## src/rtl/cpu_pkg.sv

```systemverilog
// Shared types and widths for the RAM loader, the dual-clock RAM and the read stage.
package cpu_pkg;

    typedef enum logic [2:0] {
        IDLE    = 3'd0,
        START   = 3'd1,
        DATA    = 3'd2,
        STOP    = 3'd3,
        WRITE   = 3'd4,
        RECOVER = 3'd5
    } loader_state_t;

    localparam logic UART_IDLE  = 1'b1;
    localparam int   RAM_ADDR_W = 10;
    localparam int   RAM_DATA_W = 8;

endpackage

```

## src/rtl/uart_rx_core.sv

```systemverilog
// 8N1 UART receiver: rx synchroniser, baud counter and deserialiser FSM.
// byte_valid and frame_err are single-cycle strobes issued as the stop bit is sampled.
module uart_rx_core
    import cpu_pkg::*;
#(
    parameter int CLKS_PER_BIT = 868,
    parameter int DATA_W       = 8
) (
    input  logic              clka,
    input  logic              rst,
    input  logic              rx,
    output logic              byte_valid,
    output logic [DATA_W-1:0] byte_data,
    output logic              frame_err
);

    localparam int CNT_W = $clog2(CLKS_PER_BIT);
    localparam int BIT_W = $clog2(DATA_W);
    localparam logic [CNT_W-1:0] CNT_ONE  = CNT_W'(1);
    localparam logic [CNT_W-1:0] HALF_M1  = CNT_W'(CLKS_PER_BIT / 2 - 1);
    localparam logic [CNT_W-1:0] FULL_M1  = CNT_W'(CLKS_PER_BIT - 1);
    localparam logic [BIT_W-1:0] BIT_ONE  = BIT_W'(1);
    localparam logic [BIT_W-1:0] BIT_LAST = BIT_W'(DATA_W - 1);

    logic                rx_meta_r;
    logic                rx_sync_r;
    loader_state_t       state_r;
    loader_state_t       state_nx_s;
    logic [CNT_W-1:0]    cnt_r;
    logic [CNT_W-1:0]    cnt_nx_s;
    logic [BIT_W-1:0]    bit_idx_r;
    logic [BIT_W-1:0]    bit_idx_nx_s;
    logic [DATA_W-1:0]   shift_r;
    logic [DATA_W-1:0]   shift_nx_s;

    // Two-flop synchroniser for the asynchronous rx line, reset to line-idle.
    always_ff @(posedge clka or posedge rst) begin
        if (rst) begin
            rx_meta_r <= UART_IDLE;
            rx_sync_r <= UART_IDLE;
        end else begin
            rx_meta_r <= rx;
            rx_sync_r <= rx_meta_r;
        end
    end

    // FSM state, baud counter, bit index and shift register.
    always_ff @(posedge clka or posedge rst) begin
        if (rst) begin
            state_r   <= IDLE;
            cnt_r     <= '0;
            bit_idx_r <= '0;
            shift_r   <= '0;
        end else begin
            state_r   <= state_nx_s;
            cnt_r     <= cnt_nx_s;
            bit_idx_r <= bit_idx_nx_s;
            shift_r   <= shift_nx_s;
        end
    end

    // Next-state logic; counter restarts at every bit boundary so timing never drifts.
    always_comb begin
        state_nx_s   = state_r;
        cnt_nx_s     = cnt_r + CNT_ONE;
        bit_idx_nx_s = bit_idx_r;
        shift_nx_s   = shift_r;
        byte_valid   = 1'b0;
        frame_err    = 1'b0;
        case (state_r)
            IDLE: begin
                cnt_nx_s = '0;
                if (rx_sync_r != UART_IDLE) begin
                    state_nx_s = START;
                end else begin
                    state_nx_s = IDLE;
                end
            end
            START: begin
                if (cnt_r == HALF_M1) begin
                    cnt_nx_s     = '0;
                    bit_idx_nx_s = '0;
                    state_nx_s   = (rx_sync_r == UART_IDLE) ? IDLE : DATA;
                end else begin
                    state_nx_s = START;
                end
            end
            DATA: begin
                if (cnt_r == FULL_M1) begin
                    cnt_nx_s   = '0;
                    shift_nx_s = {rx_sync_r, shift_r[DATA_W-1:1]};
                    if (bit_idx_r == BIT_LAST) begin
                        state_nx_s = STOP;
                    end else begin
                        bit_idx_nx_s = bit_idx_r + BIT_ONE;
                    end
                end else begin
                    state_nx_s = DATA;
                end
            end
            STOP: begin
                if (cnt_r == FULL_M1) begin
                    cnt_nx_s = '0;
                    if (rx_sync_r == UART_IDLE) begin
                        byte_valid = 1'b1;
                        state_nx_s = WRITE;
                    end else begin
                        frame_err  = 1'b1;
                        state_nx_s = RECOVER;
                    end
                end else begin
                    state_nx_s = STOP;
                end
            end
            WRITE: begin
                cnt_nx_s   = '0;
                state_nx_s = IDLE;
            end
            RECOVER: begin
                // A held-low break must end before a new start edge is accepted.
                cnt_nx_s = '0;
                if (rx_sync_r == UART_IDLE) begin
                    state_nx_s = IDLE;
                end else begin
                    state_nx_s = RECOVER;
                end
            end
            default: begin
                cnt_nx_s   = '0;
                state_nx_s = IDLE;
            end
        endcase
    end

    assign byte_data = shift_r;

endmodule

```

## src/rtl/uart_ram_loader.sv

```systemverilog
// Loads a UART byte stream sequentially into RAM port A, one write strobe per byte,
// stopping once LOAD_LEN bytes have been written.
module uart_ram_loader
    import cpu_pkg::*;
#(
    parameter int CLKS_PER_BIT = 868,
    parameter int ADDR_W       = RAM_ADDR_W,
    parameter int DATA_W       = RAM_DATA_W,
    parameter int LOAD_LEN     = 1024
) (
    input  logic              clka,
    input  logic              rst,
    input  logic              rx,
    output logic              ena,
    output logic              wea,
    output logic [ADDR_W-1:0] addra,
    output logic [DATA_W-1:0] dia,
    output logic [ADDR_W:0]   byte_count,
    output logic              done,
    output logic              frame_err
);

    localparam logic [ADDR_W-1:0] PTR_ONE = ADDR_W'(1);
    localparam logic [ADDR_W:0]   CNT_ONE = (ADDR_W + 1)'(1);
    localparam logic [ADDR_W:0]   LEN_M1  = (ADDR_W + 1)'(LOAD_LEN - 1);

    logic              byte_valid_s;
    logic [DATA_W-1:0] byte_data_s;
    logic              frame_err_s;
    logic [ADDR_W-1:0] ptr_r;

    uart_rx_core #(
        .CLKS_PER_BIT (CLKS_PER_BIT),
        .DATA_W       (DATA_W)
    ) u_rx (
        .clka       (clka),
        .rst        (rst),
        .rx         (rx),
        .byte_valid (byte_valid_s),
        .byte_data  (byte_data_s),
        .frame_err  (frame_err_s)
    );

    // Write strobe, pointer and load bookkeeping; the strobe coincides with the core's WRITE state.
    always_ff @(posedge clka or posedge rst) begin
        if (rst) begin
            ena        <= 1'b0;
            wea        <= 1'b0;
            addra      <= '0;
            dia        <= '0;
            byte_count <= '0;
            done       <= 1'b0;
            frame_err  <= 1'b0;
            ptr_r      <= '0;
        end else begin
            frame_err <= frame_err_s;
            if (byte_valid_s && !done) begin
                ena   <= 1'b1;
                wea   <= 1'b1;
                addra <= ptr_r;
                dia   <= byte_data_s;
            end else begin
                ena <= 1'b0;
                wea <= 1'b0;
            end
            // Bookkeeping advances as the strobe retires, i.e. when the RAM has taken the byte.
            if (ena) begin
                ptr_r      <= ptr_r + PTR_ONE;
                byte_count <= byte_count + CNT_ONE;
                if (byte_count == LEN_M1) begin
                    done <= 1'b1;
                end
            end
        end
    end

endmodule

```

## config.mk

```make
export PLATFORM = ihp-sg13g2
export DESIGN_NAME = uart_ram_loader
export DESIGN_NICKNAME = d
export VERILOG_FILES = /design/src/rtl/cpu_pkg.sv /design/src/rtl/uart_rx_core.sv /design/src/rtl/uart_ram_loader.sv
export SDC_FILE = /design/constraint.sdc
export NUM_CORES = 1
export LEC_CHECK = 0
export BUFFER_PORTS_ARGS = -buffer_cell sg13g2_buf_4
export CORE_MARGIN = 22
export CORE_UTILIZATION = 55
export CTS_BUF_LIST = sg13g2_buf_4 sg13g2_buf_8
export CTS_CLUSTER_SIZE = 6
export DETAILED_ROUTE_END_ITERATION = 6
export PLACE_DENSITY = 0.79
export SLEW_MARGIN = 30
export SYNTH_ARGS = -nofsm -noshare
export SYNTH_HDL_FRONTEND = slang
export SYNTH_HIERARCHICAL = 1
export SYNTH_SLANG_ARGS = --single-unit
```

## constraint.sdc

```tcl
create_clock -name clka -period 2.1 [get_ports clka]
set_input_delay 0.42 -clock clka [delete_from_list [all_inputs] [get_ports clka]]
set_output_delay 0.42 -clock clka [all_outputs]
set_load 0.005 [all_outputs]
```

==> Yosys cells after proc, flatten, opt, wreduce, memory -nomap -nowiden <==
Index checks and enable logic that the tools add are counted.
{ "totals": {"register_bits": 68, "latch_bits": 0, "ramBits": 0, "mem_bits_ro": 0, "input_bits": 3, "out_inout_bits": 33, "wordCells": 60, "mem_count": 0} }
{ "op_classes": {"add_sub_neg": 4, "n_mul": 0, "div": 0, "magnitude_cmp": 0, "eq_ne": 12, "shift": 0, "muxes": 23, "n_bitwise": 0, "reduce_logical": 8} }
{ "op_table": {"columns": ["op", "count"], "rows": [
  ["$mux W3", 8],
  ["$add A10 B1 Y10 const B", 2],
  ["$mux W10", 2],
  ["$pmux W10 S2", 1],
  ["$pmux W3 S5", 1],
  ["$add A11 B1 Y11 const B", 1],
  ["$eq A11 B10 Y1 const B", 1],
  ["$eq A10 B10 Y1 const B", 1],
  ["$eq A10 B9 Y1 const B", 1],
  ["$mux W1", 9],
  ["$eq A3 B2 Y1 const B", 2],
  ["$eq A3 B3 Y1 const B", 2],
  ["$pmux W3 S2", 1],
  ["$ne A2 B1 Y1 const B", 2],
  ["$reduce_and A2 Y1", 2],
  ["$reduce_and A4 Y1", 1],
  ["$add A3 B1 Y3 const B", 1],
  ["$eq A3 B1 Y1 const B", 1],
  ["$logic_not A3 Y1", 1],
  ["$ne A3 B3 Y1 const B", 1],
  ["$mux W2", 1],
  ["$ne A2 B2 Y1 const B", 1],
  ["$reduce_bool A2 Y1", 1],
  ["$reduce_or A2 Y1", 1],
  ["2 further kinds", 2]
]} }

==> Longest topological paths before layout <==
Gate-level depths: netlist of run 1.
{ "logic_depth": {"word_depth": 5, "ltp_mapped": 8, "depth_no_buf": 5} }

==> Hierarchy <==
Netlist of run 1, hierarchy kept.
{ "modules_own_cells": {"columns": ["mod", "n_inst", "cells_per_inst", "area_each_um2", "seq_area_each_um2"], "rows": [
  ["uart_ram_loader", 1, 118, 3055.4, 2057.5],
  ["uart_rx_core", 1, 122, 2269.7, 1273.7]
]} }

==> Least setup slack after synthesis of run 1 <==
Ideal clock, no wire load.
{ "synth_timing": {"path_kind": "flip-flop to flip-flop", "start": "register u_rx.cnt_r[1]", "end": "register addra[5]", "setup_ns": 0.122, "arrival_ns": 1.338, "required_ns": 1.978, "setup_slack_ns": 0.640, "path_stages_with_launch": 9, "path_buffers": 3, "synth_period_minus_slack_ns": 1.460, "path_cell_list": "dfrbpq_1 > and4_1 > buf_1 > and2_1 > and4_1 > nor2b_1 > buf_2 > buf_2 > mux2_1"} }
{ "synth_via": {"elab_chain_len": 4} }
{ "synth_rtl": {"columns": ["item", "line_no", "rtl"], "rows": [
  ["start: declaration", "uart_rx_core.sv:29", "logic [CNT_W-1:0] cnt_r;"],
  ["start signal: assignment", "uart_rx_core.sv:56", "cnt_r <= cnt_nx_s;"],
  ["$eq A10 B10 Y1", "uart_rx_core.sv:102", "if (cnt_r == FULL_M1) begin"],
  ["$mux W1", "uart_rx_core.sv:102", null],
  ["$mux W1", "uart_rx_core.sv:70", "case (state_r)"],
  ["via byte_valid_s", "uart_ram_loader.sv:27", "logic byte_valid_s;"],
  ["$logic_and A1 B1 Y1", "uart_ram_loader.sv:57", "if (byte_valid_s && !done) begin"],
  ["end signal: assignment", "uart_ram_loader.sv:60", "addra <= ptr_r;"],
  ["end: declaration", "uart_ram_loader.sv:16", "output logic [ADDR_W-1:0] addra,"]
]} }
The timed path passes the listed nets, and every way through them passes these cells.
A chain may end at the register's enable or synchronous reset.

==> Worst setup path in the final report of run 1 <==
{ "layout_timing": {"start": "register u_rx.cnt_r[1]", "end": "register addra[3]"} }
Same word-level chain as after synthesis.

==> summary.md, run 1 <==
| Metric | Value |
|---|---|
| Outcome | `complete, but fails checks` |
| Failing checks | `max-fanout violations` |
| Remaining Overflow, GRT | `0` |
| Vias per cell | `5.93` |
| Largest area contributor in the netlist | `dfrbpq_1` |
| Final Util | `67.9%` |
| #FFs+latches synth | `68` |
| # Taps | `0` |
| Hold WS | `0.202 ns` |
| R2R depth | `6` |
| Final Max Slew Viols | `0` |
| HPWL Detailed | `5.70 mm` |
| Initial DRT Pass Iterations | `4` |
| Hold Crit Class | `flip-flop to flip-flop` |
| Worst Skew | `0.00258 ns` |
| Top-Level Pins | `36` |
| Post-DRT Antenna Nets | `0` |
| CP required | `2.32 ns` |
| Fin crit period | `1.74 ns` |
| Worst-Margin Slew | `0.441 ns` |
| Power Density | `459 nW/µm²` |
| FMAX | `0.576 GHz` |
| Clock Path Buffers | `2` |
| Clock transition at the registers of the reported paths | `0.03 ns` |
| Register area share after synthesis | `62.6%` |
| Crit path DAT | `1.95 ns` |
| CTS sink count | `68` |
| Ys flop type | `dfrbpq_1` |
| Cell Rows | `25` |
| Synth Cell Area | `5330 µm²` |
| Postcts setup bufs | `0` |
| Worst R2R Setup Slack | `0.36 ns` |
| Vias | `1839` |
| Max_cap viols | `0` |
| Tot GR Track Use | `5.44%` |
| Chip height | `142 µm` |
| Count of input and output buffers | `35` |
| Hold_sp | `u_rx/rx_meta_r` |
| DRC Markers | `0` |
| Vias in the first global route | `1890` |
| Initial antenna violation count | `0` |
| First-pass GRT wire length | `11.9 mm` |
| Worst Path Class, Setup | `flip-flop to flip-flop` |
| Final Hold Fails | `0` |
| TritonCTS buffer count | `17` |
| Max VDD drop | `6410 µV` |
| Distinct cells, synth | `27` |
| Total wire length | `7.55 mm` |
| Share of layout cells above drive strength 1 | `18.1%` |
| RSZ-0062 raised after global routing | `false` |
| Area grow syn2layout | `18.1%` |
| DR iter-0 viols | `83` |
| Leak pwr | `0.231 µW` |
| Startpoint Class | `flip-flop` |
| CTS H-Tree Depth | `4` |
| Die width | `142 µm` |
| Final setup viols | `0` |
| Largest net degree at the start of global routing | `17` |
| Gate Count Post-Synth | `240` |
| Core Area | `9250 µm²` |
| Area contributors post-synth | `dfrbpq_1 63%, mux2_1 8.5%, xnor2_1 4.9%, xor2_1 3.3%, nor2_1 2.6%` |
| Starting density of the core | `57.5%` |
| Final #Nets | `303` |
| GPL Wtd Cong | `0.491` |
| WL/cell | `24.4 µm` |
| Largest fanout on the critical path | `8` |
| FF-to-FF End | `addra[3]` |
| Post-CTS Resized | `0` |
| Fillers | `410` |
| Rel. slew slack | `82.4%` |
| RR Startpoint | `u_rx/cnt_r[1]` |
| Syn Area/Cell | `22.2 µm²` |
| Ant. Diodes | `0` |
| Clock root cell | `buf_4` |
| Hold path endpoint | `u_rx/rx_sync_r` |
| CTS hold repair buffers | `0` |
| Tcrit/Tclk final | `82.7%` |
| CTS tree | `done` |
| Yosys warns | `4` |
| Synth top area share | `62.6%` |
| Total negative slack | `0 ns` |
| Worst skew pair latency | `0.33 ns` |
| CP Capture Type | `flip-flop` |
| Cells on Worst Hold Path | `0` |
| Max-fanout violation count | `1` |
| DIE AREA | `20300 µm²` |
| Syn Nets | `243` |
## metrics by stage
| stage | cells | power (µW) | worst slack, ns | cell area (µm²) |
|---|---|---|---|---|
| after floorplan | 240 | 1930 | 0.640 | 5330 |
| after global placement | 281 | 1950 | 0.437 | 5830 |
| after detailed placement | 281 | 1960 | 0.369 | 5830 |
| after CTS | 310 | 2900 | 0.351 | 6290 |
| after global routing | 310 | 2970 | 0.275 | 6290 |
| final | 310 | 2890 | 0.364 | 6290 |
## per-layer routing
layer / wire (µm) / GRT usage [%] / vias up
Metal3: 3250 / 8.41 / 25
Metal1: - / - / 1017
Metal5: 0 / 0 / -
Metal2: 4210 / 14.1 / 797
Metal4: 93 / 0 / 0
## worst max path at each step
stage / startpoint / endpoint / slack [ns] / cells past startpoint
floorplan: u_rx/cnt_r[1] / addra[5] / 0.64 / 8
global placement: u_rx/cnt_r[1] / addra[8] / 0.44 / 6
detailed placement: u_rx/cnt_r[1] / addra[3] / 0.37 / 6
CTS: u_rx/cnt_r[1] / addra[3] / 0.35 / 6
global route: u_rx/cnt_r[1] / addra[8] / 0.27 / 6
finish: u_rx/cnt_r[1] / addra[3] / 0.36 / 6
## flip-flops by register name, summed over array words and instances, names as in the netlist, 3 cells and up
register,count
byte_count,11
addra,10
ptr_r,10
u_rx/cnt_r,10
dia,8
u_rx/byte_data,8
u_rx/bit_idx_r,3
u_rx/state_r,3
## Yosys cell counts (6+ instances only)
cell	n
nor2_1	19
mux2_1	25
xor2_1	12
inv_1	11
dfrbpq_1	68
nand3_1	8
and4_1	9
nand4_1	9
o21ai_1	6
xnor2_1	18
a21oi_1	7
nand2_1	15
## worst max-delay path: stages, from the launching register on
cell      delay [ns]
dfrbpq_1        0.25
and4_1          0.29
and2_1          0.15
and4_1          0.17
nor2b_1         0.38
buf_2           0.22
mux2_1          0.17
## final cells by class
type	instances	area, µm²	share of cell area (%)
clock buffers	17	392	6.23
clock inverters	12	65.3	1.04
inverters	11	59.9	0.952
multi-input cells	154	1820	28.9
flip-flops and latches	68	3330	53.0
repair buffers	48	621	9.87
## cells in the final DEF (no fill, tap or decap)
master,n
a21oi_1,7
nand3_1,8
dfrbpq_1,68
buf_4,36
nor2_1,19
buf_8,17
a22oi_1,4
and2_1,4
inv_1,23
o21ai_1,6
xor2_1,12
nand2_1,15
nor2b_1,4
a21o_1,2
xnor2_1,18
mux2_1,25
nand2b_1,1
or4_1,1
nor2_2,2
buf_1,11
and4_1,9
nor4_1,2
nand4_1,9
nor3_1,5
buf_2,1
or2_1,1
## logic make-up after synthesis
| kind of cell | share of synthesized area [%] |
|---|---|
| xor+xnor | 8.18 |
| mux | 8.52 |
| buf+inv | 3.31 |
| flops | 62.6 |
| simple gates | 13.9 |
| compound gates | 3.51 |
## power by group
| group | switching [µW] | total (µW) | internal, µW |
|---|---|---|---|
| logic | 50.9 | 89.2 | 38.2 |
| clock network | 354 | 944 | 590 |
| registers | 41.6 | 1850 | 1810 |
No activity file was read; power rests on OpenSTA's default activity.
==> run 2: changes to the inputs <==
clock period = 1.76 ns   (was 2.1 ns; I/O delays follow)
==> run 2 against run 1 <==
Compared with the run above:
- the run still ends with max-fanout violations unresolved
- critical endpoint is now dia[0]
- clock-buffer cell count did not move
- non-clock buffer count increased by 5
- combinational power grew 20%
- worst hold slack got worse by 0.062 ns
- final cell count grew 1.6%
- design area is 0.32% higher
- largest cell class unchanged
- sequential cell count unchanged
- clock skew grew 0.0021 ns
- register-to-register slack got worse by 0.15 ns
- sequential share of layout area decreased by 0.17 points
==> summary.md, run 2 (same netlist as run 1, synthesis figures left out) <==
| Metric | Value |
|---|---|
| Ant. Diodes | `0` |
| Final #Nets | `308` |
| Final worst setup slack | `0.213 ns` |
| Die width | `142 µm` |
| Post-CTS Resized | `0` |
| DRC Markers | `0` |
| FMAX | `0.646 GHz` |
| Chip height | `142 µm` |
| Rel. slew slack | `87.4%` |
| RSZ-0062 raised after global routing | `false` |
| Clock root cell | `buf_4` |
| GPL Wtd Cong | `0.485` |
| CTS tree | `done` |
| Max reg flops | `11` |
| Total negative slack | `0 ns` |
| Top-Level Pins | `36` |
| HPWL Detailed | `5.60 mm` |
| Vias | `1821` |
| Crit-path max cell delay | `0.26 ns` |
| Area grow syn2layout | `18.4%` |
| # Taps | `0` |
| Remaining Overflow, GRT | `0` |
| Internal | `2910 µW` |
| Sequential Power Share | `64.1%` |
| First-pass GRT wire length | `12.0 mm` |
| Tot Pwr | `3450 µW` |
| Startpoint Class | `flip-flop` |
| Cells along the critical path | `and4_1 > and2_1 > and4_1 > nor2b_1 > buf_1 > mux2_1` |
| Kind of cell adding the most delay to the critical path | `simple AND/OR/NAND/NOR gates` |
| CP required | `1.97 ns` |
| Switching part of the total | `15.6%` |
| Count of input and output buffers | `35` |
| CP Capture Type | `flip-flop` |
| Most frequent cells in the layout | `68 x dfrbpq_1, 36 x buf_4, 25 x mux2_1` |
| Combinational Power Share | `3.1%` |
| DIE AREA | `20300 µm²` |
| Vias per cell | `5.78` |
| Tot GR Track Use | `5.54%` |
| Total wire length | `7.50 mm` |
| Clock transition at the registers of the reported paths | `0.03 ns` |
| CP bufs+invs | `1` |
| DR iter-0 viols | `100` |
| Initial DRT Pass Iterations | `4` |
| Core Area | `9250 µm²` |
| Reg with most FFs | `byte_count` |
| Power Density | `547 nW/µm²` |
| Cell Area, Placed | `5850 µm²` |
| Leak pwr | `0.227 µW` |
| Cell Rows | `25` |
| CTS hold repair buffers | `0` |
| Postcts setup bufs | `0` |
| Metal2 Routed Length | `4.23 mm` |
| CTS sink count | `68` |
| Initial antenna violation count | `0` |
| Final Max Slew Viols | `0` |
| WL/cell | `23.8 µm` |
| TritonCTS buffer count | `17` |
| Hold Crit Class | `input pin to flip-flop` |
| Post-DRT Antenna Nets | `0` |
| Largest net degree at the start of global routing | `17` |
| Clock power share | `32.9%` |
| Routed wl Metal3 | `3.18 mm` |
| Share of layout cells above drive strength 1 | `17.5%` |
| Switching pwr | `537 µW` |
| Vias in the first global route | `1913` |
| Final Hold Fails | `0` |
| Largest fanout on the critical path | `8` |
| Clock Path Buffers | `2` |
| Worst R2R Setup Slack | `0.21 ns` |
| Worst skew pair latency | `0.33 ns` |
| Max_cap viols | `0` |
| Final setup viols | `0` |
| Max-fanout violation count | `1` |
| Outcome | `complete, but fails checks` |
| Crit-path most repeated cell | `and4_1` |
| Worst-Margin Slew | `0.317 ns` |
| Metal4 WL | `96 µm` |
| Design Area, Final | `6310 µm²` |
| Max VDD drop | `3950 µV` |
| CTS H-Tree Depth | `4` |
| Worst Skew | `0.00470 ns` |
| Starting density of the core | `57.5%` |
| Pre-CTS WS | `0.209 ns` |
| Fin crit period | `1.55 ns` |
| Commonest non-fill, non-tap cell in the layout | `dfrbpq_1` |
| Crit path DAT | `1.76 ns` |
| Worst Path Class, Setup | `flip-flop to flip-flop` |
| Failing checks | `max-fanout violations` |
| Crit path max-delay cell type | `and4_1` |
| Tcrit/Tclk final | `87.9%` |
==> run 2: cell count changes in the layout (fill, tap and decap cells not counted), sizes merged <==
cell | previous run | this run
buf | 65 | 70
==> run 2: path summary, 6_finish.rpt <==
path | startpoint | end | depth (start not counted)
worst max-delay path | u_rx/cnt_r[1] | dia[0] | 6
worst min-delay path | rx | u_rx/rx_meta_r | 2
worst max register to register | u_rx/cnt_r[1] | dia[0] | 6
worst min register to register | u_rx/rx_meta_r | u_rx/rx_sync_r | 0
max in group asynchronous | rst | dia[1] | 4
min in group asynchronous | rst | byte_count[6] | 2
==> run 2: power groups by stage <==
stage               Combinational [µW]  Clock [µW]  Sequential (µW)
finish                             107        1130             2210
global route                       122        1210             2220
CTS                                107        1160             2210
detailed placement                 107           0             2230
global placement                   104           0             2230
floorplan                         82.2           0             2220
==> run 2: stage by stage <==
step	cells	hold slack (ns)	utilization, %
3_5_place_dp	286	0.192	63.2
2_1_floorplan	240	0.184	-
4_1_cts	315	0.128	68.2
5_1_grt	315	0.109	68.2
3_3_place_gp	286	0.185	63.2
6_report	315	0.139	68.2
==> run 2: layout make-up <==
class                   instances  area [µm²]
clock inverters                12        65.3
fillers                       425        2950
clock buffers                  17         392
inverters                      11        59.9
flip-flops and latches         68        3330
multi-input cells             154        1820
repair buffers                 53         640
==> run 2: layer usage <==
layer / vias to the layer above / part of all wire (%) / track usage, %
Metal4: 0 / 1.3 / 0.0938
Metal5: - / 0 / 0
Metal3: 20 / 42 / 8.34
Metal1: 1026 / - / -
Metal2: 775 / 56 / 14.5
==> run 3: changes to the inputs <==
ABC_AREA = 1   (was unset)
MAX_ROUTING_LAYER = Metal4   (was unset)
==> run 3 against run 2 <==
Compared with the run above:
- the run still ends with max-fanout violations unresolved
- register-to-register slack improved by 0.08 ns
- area after synthesis is 0.72% higher
- combinational power up 21%
- worst setup slack improved by 0.080 ns
- wire length is 6.1% higher
- clock-buffer cell count unchanged
- first-iteration DRC count fell by 19%
- via count increased by 12%
- non-clock buffer count up 1
- critical path type unchanged
- largest cell class unchanged
- largest power group unchanged
==> summary.md, run 3 <==
| Metric | Value |
|---|---|
| Outcome | `complete, but fails checks` |
| Failing checks | `max-fanout violations` |
| Clock transition at the registers of the reported paths | `0.03 ns` |
| CP bufs+invs | `3` |
| Top-Level Pins | `36` |
| Post-DRT Antenna Nets | `0` |
| Crit-path max cell delay | `0.23 ns` |
| Largest area contributor in the netlist | `dfrbpq_1` |
| Ant. Diodes | `0` |
| Worst Path Class, Setup | `flip-flop to flip-flop` |
| Design Area, Final | `6430 µm²` |
| DR iter-0 viols | `81` |
| Syn Nets | `296` |
| WL/cell | `21.4 µm` |
| Hold_sp | `rx` |
| TritonCTS buffer count | `17` |
| Ys flop type | `dfrbpq_1` |
| Worst skew pair latency | `0.33 ns` |
| Commonest non-fill, non-tap cell in the layout | `dfrbpq_1` |
| Pre-CTS WS | `0.329 ns` |
| Cell Rows | `25` |
| Largest fanout on the critical path | `6` |
| Tot GR Track Use | `7.98%` |
| Final #Nets | `365` |
| Max Used Layer | `Metal4` |
| Count of input and output buffers | `35` |
| Synth Cell Area | `5360 µm²` |
| Max reg flops | `11` |
| Clock Path Buffers | `2` |
| Chip height | `143 µm` |
| Placed insts | `343` |
| GPL Wtd Cong | `0.609` |
| Syn Area/Cell | `18.3 µm²` |
| Fin crit period | `1.47 ns` |
| CP Capture Type | `flip-flop` |
| Largest net degree at the start of global routing | `17` |
| Postcts setup bufs | `0` |
| Area contributors post-synth | `dfrbpq_1 62%, nand2_1 6.0%, mux2_1 4.4%, inv_1 3.6%, nor2_1 3.4%` |
| Routed wl Metal3 | `3.59 mm` |
| Worst-Margin Slew | `0.286 ns` |
| Cell Area, Placed | `5970 µm²` |
| Worst Skew | `0.00316 ns` |
| Max_cap viols | `0` |
| Fillers | `427` |
| CTS sink count | `68` |
| Metal4 WL | `126 µm` |
| FMAX | `0.682 GHz` |
| Yosys warns | `4` |
| Leak pwr | `0.222 µW` |
| CTS hold repair buffers | `0` |
| Die width | `143 µm` |
| CTS tree | `done` |
| CP required | `1.97 ns` |
| Share of layout cells above drive strength 1 | `19.4%` |
| Vias | `2033` |
| Finished Layout Cells | `372` |
| Final Max Slew Viols | `0` |
| Worst R2R Setup Slack | `0.29 ns` |
| Rel. slew slack | `88.6%` |
| #FFs+latches synth | `68` |
| Most frequent cell after synthesis | `dfrbpq_1` |
| Gate Count Post-Synth | `293` |
| Hold WS | `0.137 ns` |
| Area grow syn2layout | `19.9%` |
| Vias per cell | `5.47` |
| Initial antenna violation count | `0` |
| Most frequent cells after synthesis | `68 x dfrbpq_1, 44 x nand2_1, 35 x inv_1` |
| Tcrit/Tclk final | `83.4%` |
| Register area share after synthesis | `62.1%` |
| Distinct cells, synth | `23` |
| Initial DRT Pass Iterations | `4` |
| Final Hold Fails | `0` |
| Final setup viols | `0` |
| First-pass GRT wire length | `12.8 mm` |
| Metal2 Routed Length | `4.25 mm` |
| RSZ-0062 raised after global routing | `false` |
| Vias in the first global route | `2138` |
| Starting density of the core | `57.7%` |
| RR Startpoint | `u_rx/cnt_r[8]` |
| Most frequent cells in the layout | `68 x dfrbpq_1, 47 x inv_1, 44 x nand2_1` |
| Core Area | `9300 µm²` |
| CTS H-Tree Depth | `4` |
| DRC Markers | `0` |
| Crit path DAT | `1.68 ns` |
| Kind of cell adding the most delay to the critical path | `simple AND/OR/NAND/NOR gates` |
| FF-to-FF End | `dia[2]` |
| Max VDD drop | `4310 µV` |
| Final worst setup slack | `0.293 ns` |
| # Taps | `0` |
| Hold path endpoint | `u_rx/rx_meta_r` |
| Cells on Worst Hold Path | `2` |
| Total wire length | `7.96 mm` |
| Crit path max-delay cell type | `dfrbpq_1` |
| Clock root cell | `buf_4` |
| Remaining Overflow, GRT | `0` |
| HPWL Detailed | `6.17 mm` |
| WP depth | `10` |
| Total negative slack | `0 ns` |
| R2R depth | `10` |
| Post-CTS Resized | `0` |
| Power Density | `539 nW/µm²` |
| Max-fanout violation count | `1` |
| Startpoint Class | `flip-flop` |
| Hold Crit Class | `input pin to flip-flop` |
| DIE AREA | `20400 µm²` |
| Reg with most FFs | `byte_count` |
| Cells along the critical path | `nand2_1 > nor3_1 > nand2_2 > inv_2 > nand3_1 > nor2_1 > nand2_2 > buf_1 > buf_1 > mux2_1` |
| Synth top area share | `62.1%` |
## run 3: cell count changes after synthesis, sizes merged, moves of 9 or more
| cell | delta |
|---|---|
| nand3 | +9 |
| inv | +28 |
| and4 | -9 |
| nand2 | +37 |
| mux2 | -12 |
| nor3 | +9 |
## run 3: layer usage
metal / track usage (%) / vias up
Metal1: - / 1139
Metal2: 14.3 / 873
Metal3: 9.23 / 21
Metal4: 0 / 0
Metal5: - / -
## run 3: worst max path at each step
stage                             start        to
after floorplan                     rst  addra[0]
after global placement    u_rx/cnt_r[8]  addra[9]
after detailed placement  u_rx/cnt_r[8]    dia[0]
after CTS                 u_rx/cnt_r[8]    dia[2]
after global routing      u_rx/cnt_r[8]    dia[2]
final                     u_rx/cnt_r[8]    dia[2]
## run 3: kinds of logic (layout without fill, tap and decap cells)
kind of cell	after synthesis	count (layout)	synth area share (%)
AOI/OAI and AO/OA	27	27	4.57
DFF	68	68	62.1
buffers and inverters	43	122	4.80
and+or+nand+nor	127	127	20.1
muxes	13	13	4.40
xor gates and xnor gates	15	15	4.06
## run 3: metrics by stage
stage	utilization (%)	total power (µW)
finish	69.1	3470
global route	69.1	3560
CTS	69.1	3480
detailed placement	64.2	2350
global placement	64.2	2350
floorplan	-	2320
## run 3: area by class of cell
class / count / area, µm² / share of cell area, %
clock inverters: 12 / 65.3 / 1.02
clock buffers: 17 / 392 / 6.10
flip-flops and latches: 68 / 3330 / 51.8
repair buffers: 54 / 646 / 10.0
multi-input cells: 182 / 1770 / 27.6
inverters: 39 / 220 / 3.42
## run 3: power by group
part | switching [µW] | internal, µW
clock network | 428 | 704
registers | 35.5 | 2170
logic | 82.7 | 47.3
total | 546 | 2920
